==> src/rtl/sram_frame_reader.sv <==
// sram_frame_reader: reads one frame from a 16-bit async SRAM and streams it as dv/dtype/data tokens.
module sram_frame_reader #(
  parameter int ADDR_WIDTH  = 21,
  parameter int DIM_WIDTH   = 11,
  parameter int HBLANK      = 4,
  parameter int VBLANK      = 16,
  parameter int DTYPE_WIDTH = 4
) (
  input  logic                   clk,
  input  logic                   resetb,
  input  logic                   enable,
  input  logic                   trigger,
  input  logic                   buf_sel,
  input  logic [ADDR_WIDTH-1:0]  base0,
  input  logic [ADDR_WIDTH-1:0]  base1,
  input  logic [DIM_WIDTH-1:0]   num_cols,
  input  logic [DIM_WIDTH-1:0]   num_rows,
  input  logic [15:0]            ram_datai,
  output logic [ADDR_WIDTH-1:0]  addr,
  output logic                   oeb,
  output logic                   web,
  output logic                   dvo,
  output logic [DTYPE_WIDTH-1:0] dtypeo,
  output logic [15:0]            datao,
  output logic                   busy,
  output logic                   frame_done
);
  localparam logic [DTYPE_WIDTH-1:0] DT_PIXEL = 0, DT_FRAME_START = 1, DT_FRAME_END = 2,
                                     DT_ROW_START = 3, DT_ROW_END = 4;
  localparam int BW = $clog2((VBLANK > HBLANK ? VBLANK : HBLANK) + 1);
  localparam int CW = DIM_WIDTH > BW ? DIM_WIDTH : BW;
  typedef enum logic [2:0] {IDLE, FS, RS, PIX, RE, HBL, FE, VBL} state_t;
  state_t state, nxt;
  logic pending, go, abort, pix, last_row, tok;
  logic [ADDR_WIDTH-1:0] ptr;
  logic [DIM_WIDTH-1:0] cols_l, rows_l, row;
  logic [CW-1:0] cnt;
  logic [DTYPE_WIDTH-1:0] ty, t0, t1;
  logic dv0, dv1, fd0, fd1;
  logic [15:0] dq;
  assign web = 1'b1;
  assign busy = state != IDLE;
  always_comb begin
    go = enable && (trigger || pending);
    abort = !enable && state != IDLE && state != VBL;
    pix = enable && state == PIX;
    last_row = row + DIM_WIDTH'(1) == rows_l;
    nxt = state;
    case (state)
      IDLE:    nxt = go ? FS : IDLE;
      FS:      nxt = (cols_l == '0 || rows_l == '0) ? FE : RS;
      RS:      nxt = PIX;
      PIX:     nxt = cnt == '0 ? RE : PIX;
      RE:      nxt = HBL;
      HBL:     nxt = cnt != '0 ? HBL : last_row ? FE : RS;
      FE:      nxt = VBL;
      VBL:     nxt = cnt == '0 ? IDLE : VBL;
      default: nxt = IDLE;
    endcase
    if (!enable) nxt = IDLE;
    // an abort replaces whatever this state would have emitted with FRAME_END
    tok = abort || state == FS || state == RS || state == PIX || state == RE || state == FE;
    ty = abort ? DT_FRAME_END :
         state == FS ? DT_FRAME_START :
         state == RS ? DT_ROW_START :
         state == RE ? DT_ROW_END :
         state == FE ? DT_FRAME_END : DT_PIXEL;
  end
  always_ff @(posedge clk)
    if (!resetb) begin
      state   <= IDLE;
      pending <= 1'b0;
      ptr     <= '0;
      cols_l  <= '0;
      rows_l  <= '0;
      row     <= '0;
      cnt     <= '0;
    end else begin
      state   <= nxt;
      pending <= enable && (state == IDLE ? 1'b0 : pending | trigger);
      ptr     <= (state == IDLE && go) ? (buf_sel ? base1 : base0) : pix ? ptr + ADDR_WIDTH'(1) : ptr;
      if (state == IDLE && go) begin
        cols_l <= num_cols;
        rows_l <= num_rows;
        row    <= '0;
      end
      if (state == HBL && nxt == RS) row <= row + DIM_WIDTH'(1);
      // cnt holds the remaining cycles of the current timed state, loaded on entry
      cnt <= nxt != state ? (nxt == PIX ? CW'(cols_l) : nxt == HBL ? CW'(HBLANK) : CW'(VBLANK)) - CW'(1)
                          : cnt - CW'(1);
    end
  always_ff @(posedge clk)
    if (!resetb) begin
      dv0        <= 1'b0;
      t0         <= '0;
      fd0        <= 1'b0;
      addr       <= '0;
      oeb        <= 1'b1;
      dv1        <= 1'b0;
      t1         <= '0;
      fd1        <= 1'b0;
      dq         <= '0;
      dvo        <= 1'b0;
      dtypeo     <= '0;
      datao      <= '0;
      frame_done <= 1'b0;
    end else begin
      dv0        <= tok;
      t0         <= ty;
      fd0        <= tok && ty == DT_FRAME_END;
      oeb        <= !pix;
      addr       <= pix ? ptr : addr;
      dv1        <= dv0;
      t1         <= t0;
      fd1        <= fd0;
      dq         <= ram_datai;
      dvo        <= dv1;
      frame_done <= fd1;
      dtypeo     <= dv1 ? t1 : dtypeo;
      datao      <= dv1 ? (t1 == DT_PIXEL ? dq : '0) : datao;
    end
endmodule
==> config.mk <==
export PLATFORM = asap7
export DESIGN_NAME = sram_frame_reader
export DESIGN_NICKNAME = d
export VERILOG_FILES = /design/src/rtl/sram_frame_reader.sv
export SDC_FILE = /design/constraint.sdc
export NUM_CORES = 1
export LEC_CHECK = 0
export BUFFER_PORTS_ARGS = -buffer_cell BUFx3_ASAP7_75t_R
export CORE_ASPECT_RATIO = 1.1
export CORE_MARGIN = 1
export CORE_UTILIZATION = 52
export CORNER = BC
export DETAILED_ROUTE_END_ITERATION = 10
export PLACE_DENSITY = 0.77
export RECOVER_POWER = 50
export SLEW_MARGIN = 20
export SYNTH_ARGS = -nofsm -noshare
export SYNTH_HDL_FRONTEND = slang
export SYNTH_SLANG_ARGS = --single-unit
export TNS_END_PERCENT = 50
==> constraint.sdc <==
# times in ps, capacitances in fF
create_clock -name clk -period 280 [get_ports clk]
set_clock_uncertainty 5 [all_clocks]
set_input_delay 56 -clock clk [delete_from_list [all_inputs] [get_ports clk]]
set_output_delay 56 -clock clk [all_outputs]
set_load 0.5 [all_outputs]
==> flow_summary.ini, run 1 <==
[grt]
grt-ovfl-total = 0
grtUsageTotal_pct = 9.99
grt_pass1_vias = 7072
grt_max_degree = 58
grt_pass1_wl_mm = 3.29

[placement]
dp_hpwl_mm = 1.54
dp_slack_ps = -14.9
portBuffers = 128
gp_congestion = 0.551
dpl.cell_count = 1055

[die]
std_cell_rows = 53
core_um2 = 189
io_pins = 131
fp.dieArea_um2 = 253
start_util_pct = 53.1
die_w_um = 15.3
die_y_um = 16.6

[critical_path]
worstSetupStartpoint = row[4]
worst-path-buf-inv = 0
cp_top_family = compound AO/OA/AOI/OAI gates
cp-end-kind = flop
worstRegToRegCells = 9
rr_endpoint = cnt[10]
critPathRequiredTime_ps = 328
critPathMaxFanout = 7
cpPeakStageDelay_ps = 42
crit_arrival_ps = 337
crit_chain = OR5x1, OR4x1, XNOR2x1, OA211x2, AO31x2, AO221x2, AOI21x1, AND5x1, AO21x2
cpMaxStageDelayCell = OR5x1
crit_type = reg2reg
r2r_setup_slack_ps = -9
start_kind = flop
r2r_start = row[4]

[layout]
area.growth.synth_to_final_pct = 25.5
finalNonFillerCells = 1106
post-route-util_pct = 66.7
drive_above_1_share_pct = 49.3
nets = 1073
diodes = 0

[outcome]
outcome = finished, violations left
violations = negative setup slack

[sta]
hold_slack_ps = 7.76
rsz0062_at_grt = true
period_share_pct = 103
tightest_slew_ps = 165
finalSetupViolCount = 8
min_period_ps = 289
setup_ws_ps = -8.81
slew_headroom_pct = 48.5
fmax_mhz = 3460
final-hold-violation-count = 0
slew_viol_final = 0

[pwr]
powerDensity_nw_per_um2 = 15700
ir_drop_uv = 4660
totalPowerFinal_w = 0.00198
leakagePower_nw = 88.5

[routing]
vias = 7502
postRouteAntennaNets = 0
wl_mm = 2.04
dr.pass1.iters = 3
drc = 0
wire_per_inst_um = 1.85
vias_per_cell = 6.78
drt-initial-drc-count = 166

[clocking]
cts.path.max_buffers = 2
clkTransAtPathRegs_ps = 13
htree_levels = 4
cts_root_buf = BUFx4
numCtsBuffers = 17
clkSinkCount = 138
cts_tree = built
insertion_delay_ps = 65

[logic_synthesis]
syn-cell-area_um2 = 101
avgSynthCellArea_um2 = 0.129
ys_ff_latch = 138
synth_area_leaders = DFFHQNx1, OA211x2, AND2x2
yosysUniqueCellTypes = 40
yosysMostFrequentCell = DFFHQNx1
yosys.area.top_type = DFFHQNx1
synthArstFlopShare_pct = 0
yosys_warnings = 1
ys_seq_area_share_pct = 40.0
synth_ff_type = DFFHQNx1
synth_nets = 864
synth_top_area_share_pct = 40.0
ys_top_cells_by_count = DFFHQNx1, INVx1, AND2x2
postSynthCellCount = 779

[hold_path]
min_from = num_rows[10]
min_path_cells = 2
hold_path_end = rows_l[10]
hold_class = in2reg

[flow_run]
cap_violations = 0
## metal layers
metal | vias up | routed length (um) | GRT usage, % | share of wire (%)
M7 | - | 0 | 0 | 0
M6 | 0 | 0 | 0 | 0
M5 | 0 | 60 | 2.98 | 2.9
M4 | 76 | 193 | 3.68 | 9.5
M3 | 381 | 988 | 19.5 | 48
M2 | 3967 | 800 | 22.8 | 39
M1 | 3078 | - | - | -
## through the flow
stage / instance area, um^2 / setup TNS [ps]
6_report: 126 / -23.4
4_1_cts: 127 / -16.2
2_1_floorplan: 101 / -217
3_5_place_dp: 119 / -63.7
5_1_grt: 126 / -128
3_3_place_gp: 119 / -44.0
## kinds of logic after synthesis
group,Yosys count,synth area share (%)
compound gates,205,23.5
simple gates,275,24.9
xor+xnor,25,4.00
buf+inv,134,7.57
flops,138,40.0
other cells,2,0.0870
## placed cells by master (no fill, tap or decap), types with 2 or more instances in the layout
master / instances
OA211x2: 58
OAI21x1: 9
OR4x1: 10
DFFHQNx1: 137
AND5x1: 4
INVx3: 2
NAND3x1: 2
NOR2x1: 25
AND3x1: 28
BUFx3: 191
AO21x1: 48
OA21x2: 32
AOI21x1: 21
OR2x2: 17
CKINVDCx5p33: 2
AO32x1: 4
XNOR2x2: 20
AO31x2: 2
NAND2x1: 58
BUFx6f: 3
XOR2x2: 4
INVx6: 2
INVx1: 78
OAI22x1: 18
NOR3x1: 3
BUFx2: 52
OA31x2: 3
AND2x2: 72
OR3x1: 35
BUFx10: 16
OR5x1: 3
AND4x1: 16
INVx5: 4
AOI211x1: 2
## timing repair
action | in CTS | in global routing
hold buffers | 16 | 0
setup buffers | 3 | 1
endpoints found under the setup margin | 7 | 19
pin swaps | 6 | 6
endpoints found under the hold margin | 16 | 0
gates resized for setup | 0 | 2
cloned | 0 | 0
## report_power, final
| group | total, W | internal, W | leakage, nW | switching (W) |
|---|---|---|---|---|
| combinational | 0.000399 | 0.000226 | 61.4 | 0.000173 |
| sequential | 0.000823 | 0.000796 | 22.5 | 0.0000268 |
| clock | 0.000756 | 0.000406 | 4.58 | 0.000350 |
## registers in the layout, summed over array words and instances (netlist names), 11 cells and up
| name | flops |
|---|---|
| ptr | 21 |
| dq | 16 |
| rows_l | 11 |
| cnt | 11 |
| cols_l | 11 |
| addr | 21 |
| row | 11 |
| datao | 16 |
## worst max path at each step
stage,to,depth (start not counted)
after floorplan,cnt[10],11
after global placement,cnt[10],9
after detailed placement,cnt[10],9
after CTS,cnt[10],9
after global routing,cnt[10],9
final,cnt[10],9
## cell type report
| class | instances | area (um^2) |
|---|---|---|
| repair buffers | 246 | 20.9 |
| inverters | 78 | 3.41 |
| well taps | 106 | 3.09 |
| multi-input cells | 505 | 52.8 |
| flip-flops and latches | 138 | 40.3 |
| clock buffers | 19 | 3.72 |
| tie cells | 2 | 0.0875 |
| fillers | 987 | 63.1 |
| clock inverters | 12 | 1.92 |
Note: power is estimated with default switching activity, not from simulation.
==> inputs of run 2 (changes only) <==
--- a/config.mk
+++ b/config.mk
@@ -6,7 +6,7 @@
 export NUM_CORES = 1
 export LEC_CHECK = 0
 export BUFFER_PORTS_ARGS = -buffer_cell BUFx3_ASAP7_75t_R
-export CORE_ASPECT_RATIO = 1.1
+export CORE_ASPECT_RATIO = 1.5
 export CORE_MARGIN = 1
 export CORE_UTILIZATION = 52
 export CORNER = BC
==> run 2 against run 1 <==
  * The run still ends with negative setup slack unresolved
  * Final cell count rose by 1.4%
  * Sequential share of layout area fell by 0.088 points
  * Maximum frequency is 2.1% higher
  * Die area increased by 0.43%
  * Sequential power about the same
  * Critical path depth unchanged
  * Register-to-register slack improved by 6 ps
  * Power grew 4.9%
  * Cell area is 0.28% higher
  * Critical endpoint unchanged
  * Largest power group is now clock
  * Highest routed layer unchanged
==> flow_summary.ini, run 2 (synthesis gave the netlist of run 1 again) <==
[critical_path]
crit_arrival_ps = 335
worst-path-stages = 9
cpPeakStageDelay_ps = 39
worst-path-buf-inv = 0
cp-end-kind = flop
critPathMaxFanout = 5
start_kind = flop
r2r_setup_slack_ps = -3
crit_type = reg2reg
cpMaxStageDelayCell = OR5x1
critPathRequiredTime_ps = 332
worstRegToRegCells = 9
crit_chain = OR5x1, OR4x1, XNOR2x1, OA211x2, AO31x2, AO221x2, AO21x2, OR5x1, AO21x2
cp_top_family = compound AO/OA/AOI/OAI gates

[die]
io_pins = 131
die_y_um = 19.0
core_um2 = 189
start_util_pct = 53.2
std_cell_rows = 62
fp.dieArea_um2 = 254
die_w_um = 13.4

[sta]
min_period_ps = 283
slew_viol_final = 0
hold_slack_ps = 7.25
period_share_pct = 101
finalSetupViolCount = 1
slew_headroom_pct = 66.1
rsz0062_at_grt = true
tightest_slew_ps = 109
fmax_mhz = 3540
setup_ws_ps = -2.82
final-hold-violation-count = 0

[clocking]
insertion_delay_ps = 63
cts_tree = built
clkSinkCount = 138
numCtsBuffers = 17
cts.path.max_buffers = 2
cts_root_buf = BUFx4
clkTransAtPathRegs_ps = 12
htree_levels = 4

[hold_path]
hold_class = in2reg
min_path_cells = 2

[layout]
final_cell_mix = BUFx3, DFFHQNx1, INVx1
drive_above_1_share_pct = 49.2
reg_top3 = addr: 21 flops, ptr: 21 flops
multiInputGateArea_um2 = 52.7
post-route-util_pct = 67.0
fillerInstances = 997
area.growth.synth_to_final_pct = 25.9
diodes = 0
mostFrequentLayoutCell = BUFx3
regArea_um2 = 40.3
nets = 1070
design_area_um2 = 127
finalNonFillerCells = 1121

[placement]
dp_hpwl_mm = 1.50
dpl.cell_count = 1073
portBuffers = 128
placed_cell_area_um2 = 120
gp_congestion = 0.549

[pwr]
p_int_w = 0.00157
power_frac_seq_pct = 39.7
power.share.clock_pct = 40.9
powerDensity_nw_per_um2 = 16400
ir_drop_uv = 12700
p_comb_share_pct = 19.4
power.switching_w = 0.000509
switching_share_pct = 24.5
leakagePower_nw = 88.7

[routing]
wl_mm = 1.99
dr_wl_m3_mm = 1.07
dr.pass1.iters = 4
wl_m4_um = 184
drt-initial-drc-count = 102
vias_per_cell = 6.62
wire_per_inst_um = 1.78
vias = 7422
postRouteAntennaNets = 0
wl_m2_um = 665
drc = 0

[outcome]
outcome = finished, violations left
violations = negative setup slack

[grt]
grt-ovfl-total = 0
grt_max_degree = 83
grt_pass1_vias = 7048
grt_pass1_wl_mm = 3.25
grtUsageTotal_pct = 9.77

[flow_run]
cap_violations = 0
[run 2: changes by cell type in the layout (fill, tap and decap cells not counted), moves of 2 or more]
cell / before / now
BUFx3: 191 / 185
BUFx6f: 3 / 5
BUFx2: 52 / 54
INVx6: 2 / 0
BUFx24: 0 / 2
CKINVDCx5p33: 2 / 0
BUFx12: 1 / 3
[run 2: worst reg2reg max path: stages (launching register included)]
cell and delay [ps]:
DFFHQNx1 37, OR5x1 39, OR4x1 32, XNOR2x1 17, OA211x2 27, AO31x2 17, AO221x2 31, AO21x2 23
OR5x1 33, AO21x2 17
[run 2: power groups by stage]
stage                     clock [W]  sequential [W]  combinational, W
final                      0.000848        0.000823          0.000403
after global routing       0.000877        0.000825          0.000419
after CTS                  0.000855        0.000824          0.000404
after detailed placement          0        0.000846          0.000397
after global placement            0        0.000845          0.000395
after floorplan                   0        0.000848          0.000276
[run 2: what timing repair did]
item / in CTS / in global routing
gates resized for setup: 1 / 2
setup buffers: 1 / 0
hold buffers: 16 / 0
endpoints found under the setup margin: 3 / 18
hold endpoints to repair: 16 / 0
pin swaps: 1 / 3
[run 2: path summary, 6_finish.rpt]
kind | end | start
worst max register to register | cnt[10] | row[3]
worst min register to register | dv1 | dv0
worst max-delay path | cnt[10] | row[3]
worst min-delay path | cols_l[6] | num_cols[6]
[run 2: area by class of cell]
type                       count  area share (%)
inverter                      78            2.69
tap                          124            2.86
timing repair buffer         243            16.4
sequential                   138            31.8
clock buffer                  25            4.15
tie                            2          0.0691
multi-input combinational    505            41.6
clock inverter                 6           0.415
[run 2: routing by layer]
metal	up-vias	GRT usage, %	share of wire, %
M1	3071	-	-
M2	3924	18.1	33
M3	360	21.9	54
M4	67	4.15	9.2
M5	0	3.15	3.5
M6	0	0	0
M7	-	0	0
[run 2: through the flow]
step	TNS (ps)	setup WS, ps	power (W)
after floorplan	-217	-22.6	0.00112
after global placement	-9.73	-4.49	0.00124
after detailed placement	-15.7	-5.91	0.00124
after global routing	-66.2	-7.82	0.00212
after CTS	-2.97	-2.97	0.00208
final	-2.82	-2.82	0.00207
==> inputs of run 3 (changes only) <==
--- a/config.mk
+++ b/config.mk
@@ -5,13 +5,14 @@
 export SDC_FILE = /design/constraint.sdc
 export NUM_CORES = 1
 export LEC_CHECK = 0
+export ABC_AREA = 1
 export BUFFER_PORTS_ARGS = -buffer_cell BUFx3_ASAP7_75t_R
 export CORE_ASPECT_RATIO = 1.5
 export CORE_MARGIN = 1
-export CORE_UTILIZATION = 52
+export CORE_UTILIZATION = 50
 export CORNER = BC
 export DETAILED_ROUTE_END_ITERATION = 10
-export PLACE_DENSITY = 0.77
+export PLACE_DENSITY = 0.74
 export RECOVER_POWER = 50
 export SLEW_MARGIN = 20
 export SYNTH_ARGS = -nofsm -noshare
==> run 3 against run 2 <==
  * Hold slack got worse by 3.1 ps
  * Global-route usage fell by 0.079 points
  * Power rose by 11%
  * Sequential power rose by 3.3%
  * The run still ends with negative setup slack unresolved
  * Maximum frequency fell by 19%
  * Highest routed layer unchanged
  * Sequential cell count did not move
  * Final cell count rose by 17%
==> flow_summary.ini, run 3 <==
[outcome]
outcome = finished, violations left
violations = negative setup slack

[pwr]
leakagePower_nw = 102
ir_drop_uv = 6700
power.share.clock_pct = 35.9
powerDensity_nw_per_um2 = 16300
switching_share_pct = 27.0
p_int_w = 0.00169
totalPowerFinal_w = 0.00231
power_frac_seq_pct = 36.8
power.switching_w = 0.000623
p_comb_share_pct = 27.3

[logic_synthesis]
yosys.area.top_type = DFFHQNx1
avgSynthCellArea_um2 = 0.122
ys_seq_area_share_pct = 37.4
synth_top_area_share_pct = 37.4
synthArstFlopShare_pct = 0
synth_ff_type = DFFHQNx1
yosysMostFrequentCell = INVx1
synth_area_leaders = DFFHQNx1, OA21x2, AND2x2
ys_top_cells_by_count = INVx1, DFFHQNx1, OA21x2
syn-cell-area_um2 = 108
yosysUniqueCellTypes = 35
postSynthCellCount = 885
ys_ff_latch = 138
yosys_warnings = 1
synth_nets = 970

[routing]
drc = 0
drt-initial-drc-count = 69
vias = 7982
vias_per_cell = 6.08
dr_wl_m3_mm = 1.17
dr.pass1.iters = 4
wl_mm = 2.15
wire_per_inst_um = 1.64
wl_m2_um = 740
postRouteAntennaNets = 0
routed.top_layer = M5
wl_m4_um = 181

[grt]
grt_pass1_vias = 7876
grt_pass1_wl_mm = 3.55
grtUsageTotal_pct = 9.69
grt_max_degree = 108
grt-ovfl-total = 0

[layout]
reg_top3 = addr: 21 flops, ptr: 21 flops
fillerInstances = 1124
drive_above_1_share_pct = 48.8
diodes = 0
mostFrequentLayoutCell = BUFx3
nets = 1252
final_cell_mix = BUFx3, INVx1, DFFHQNx1
area.growth.synth_to_final_pct = 31.3
finalNonFillerCells = 1312

[placement]
dp_hpwl_mm = 1.64
dp_slack_ps = -66.7
gp_congestion = 0.560
portBuffers = 128
dpl.cell_count = 1241

[sta]
setup_ws_ps = -67.8
period_share_pct = 124
finalSetupViolCount = 28
final-hold-violation-count = 0
rsz0062_at_grt = true
min_period_ps = 348
fmax_mhz = 2880
tightest_slew_ps = 162
slew_viol_final = 0
slew_headroom_pct = 49.4

[die]
io_pins = 131
core_um2 = 213
die_w_um = 14.0
fp.dieArea_um2 = 279
start_util_pct = 50.6
std_cell_rows = 66
die_y_um = 20.0

[clocking]
clkTransAtPathRegs_ps = 11
insertion_delay_ps = 64
cts_root_buf = BUFx4
clkSinkCount = 138
numCtsBuffers = 17
cts_tree = built
cts.path.max_buffers = 2
htree_levels = 4

[critical_path]
critPathRequiredTime_ps = 323
cpMaxStageDelayCell = DFFHQNx2
start_kind = flop
crit_arrival_ps = 391
worst-path-buf-inv = 6
cpPeakStageDelay_ps = 45
cp-end-kind = flop
crit_chain = NOR2x2, BUFx3, BUFx6f, NAND3x1, NAND2x1, AOI21x1, INVx1, AOI21x1, NAND3x1, OAI21x1, AOI21x1, BUFx6f, BUFx3, NAND3x1, OAI21x1, NAND2x1, NAND2x2, NOR2x2, NAND3x1, BUFx3, AOI21x1
critPathMaxFanout = 5
crit_type = reg2reg
cp_top_family = simple AND/OR/NAND/NOR gates

[flow_run]
cap_violations = 0

[hold_path]
hold_class = in2reg
[run 3: cell count changes in the layout (fill, tap and decap cells not counted), moves of 21 or more]
cell / before / now
OA21x2: 32 / 101
BUFx3: 185 / 261
INVx1: 78 / 149
NOR2x1: 25 / 55
OAI21x1: 9 / 30
OR3x1: 35 / 0
AOI21x1: 21 / 45
OA211x2: 58 / 10
NAND3x1: 2 / 25
[run 3: kinds of logic (layout without fill, tap and decap cells)]
kind of cell / Yosys count / count (layout) / share of synthesized area, %
AO/OA/AOI/OAI: 263 / 263 / 26.3
AND/OR/NAND/NOR: 268 / 268 / 24.3
flip-flops: 138 / 138 / 37.4
XOR/XNOR: 15 / 15 / 2.23
other: 2 / 2 / 0.0813
buffers and inverters: 199 / 494 / 9.68
[run 3: final timing paths]
| path | startpoint | to | slack, ps | depth (start not counted) |
|---|---|---|---|---|
| max | row[0] | cnt[7] | -68 | 21 |
| min | num_rows[7] | rows_l[7] | 4 | 2 |
| max reg2reg | row[0] | cnt[7] | -68 | 21 |
| min reg2reg | t1[1] | dtypeo[1] | 27 | 1 |
[run 3: worst reg2reg max path: cells and delay by family, from the launching register on]
kind	cells	stage delay (ps)
AND/OR/NAND/NOR	9	122
AO/OA/AOI/OAI	6	70
buffers and inverters	6	91
flip-flops	1	45
[run 3: layout make-up]
| type | count | area [um^2] | share of cell area, % |
|---|---|---|---|
| Clock buffer | 30 | 5.50 | 3.89 |
| Tie cell | 2 | 0.0875 | 0.0619 |
| Sequential cell | 138 | 40.3 | 28.5 |
| Inverter | 155 | 6.90 | 4.88 |
| Clock inverter | 2 | 0.175 | 0.124 |
| Timing Repair Buffer | 307 | 27.1 | 19.1 |
| Multi-Input combinational cell | 546 | 57.6 | 40.7 |
| Tap cell | 132 | 3.85 | 2.72 |
[run 3: per-stage QoR]
stage,hold slack (ps),TNS [ps],instance area (um^2),utilization (%)
after floorplan,27.8,-1941,108,-
after global placement,28.0,-1429,132,62.3
after detailed placement,28.0,-1495,132,62.3
after CTS,0.0774,-1364,140,65.9
after global routing,0.572,-1707,141,66.5
final,4.19,-1378,141,66.5
[run 3: timing repair]
action | in CTS | in global routing
setup buffers | 4 | 1
hold buffers | 19 | 15
gates resized for setup | 6 | 0
setup endpoints to repair | 28 | 28
pin swaps | 28 | 5
endpoints found under the hold margin | 19 | 15
[run 3: routing by layer]
| metal | GRT usage, % | vias to the layer above |
|---|---|---|
| M6 | 0 | 0 |
| M3 | 21.9 | 317 |
| M4 | 4.05 | 63 |
| M7 | 0 | - |
| M1 | - | 3415 |
| M2 | 18.2 | 4187 |
| M5 | 2.47 | 0 |
[run 3: power groups by stage]
stage | clock [W] | combinational, W | sequential [W]
after CTS | 0.000839 | 0.000625 | 0.000850
after global placement | 0 | 0.000606 | 0.000872
final | 0.000830 | 0.000630 | 0.000850
after global routing | 0.000862 | 0.000656 | 0.000852
after detailed placement | 0 | 0.000610 | 0.000872
after floorplan | 0 | 0.000411 | 0.000871
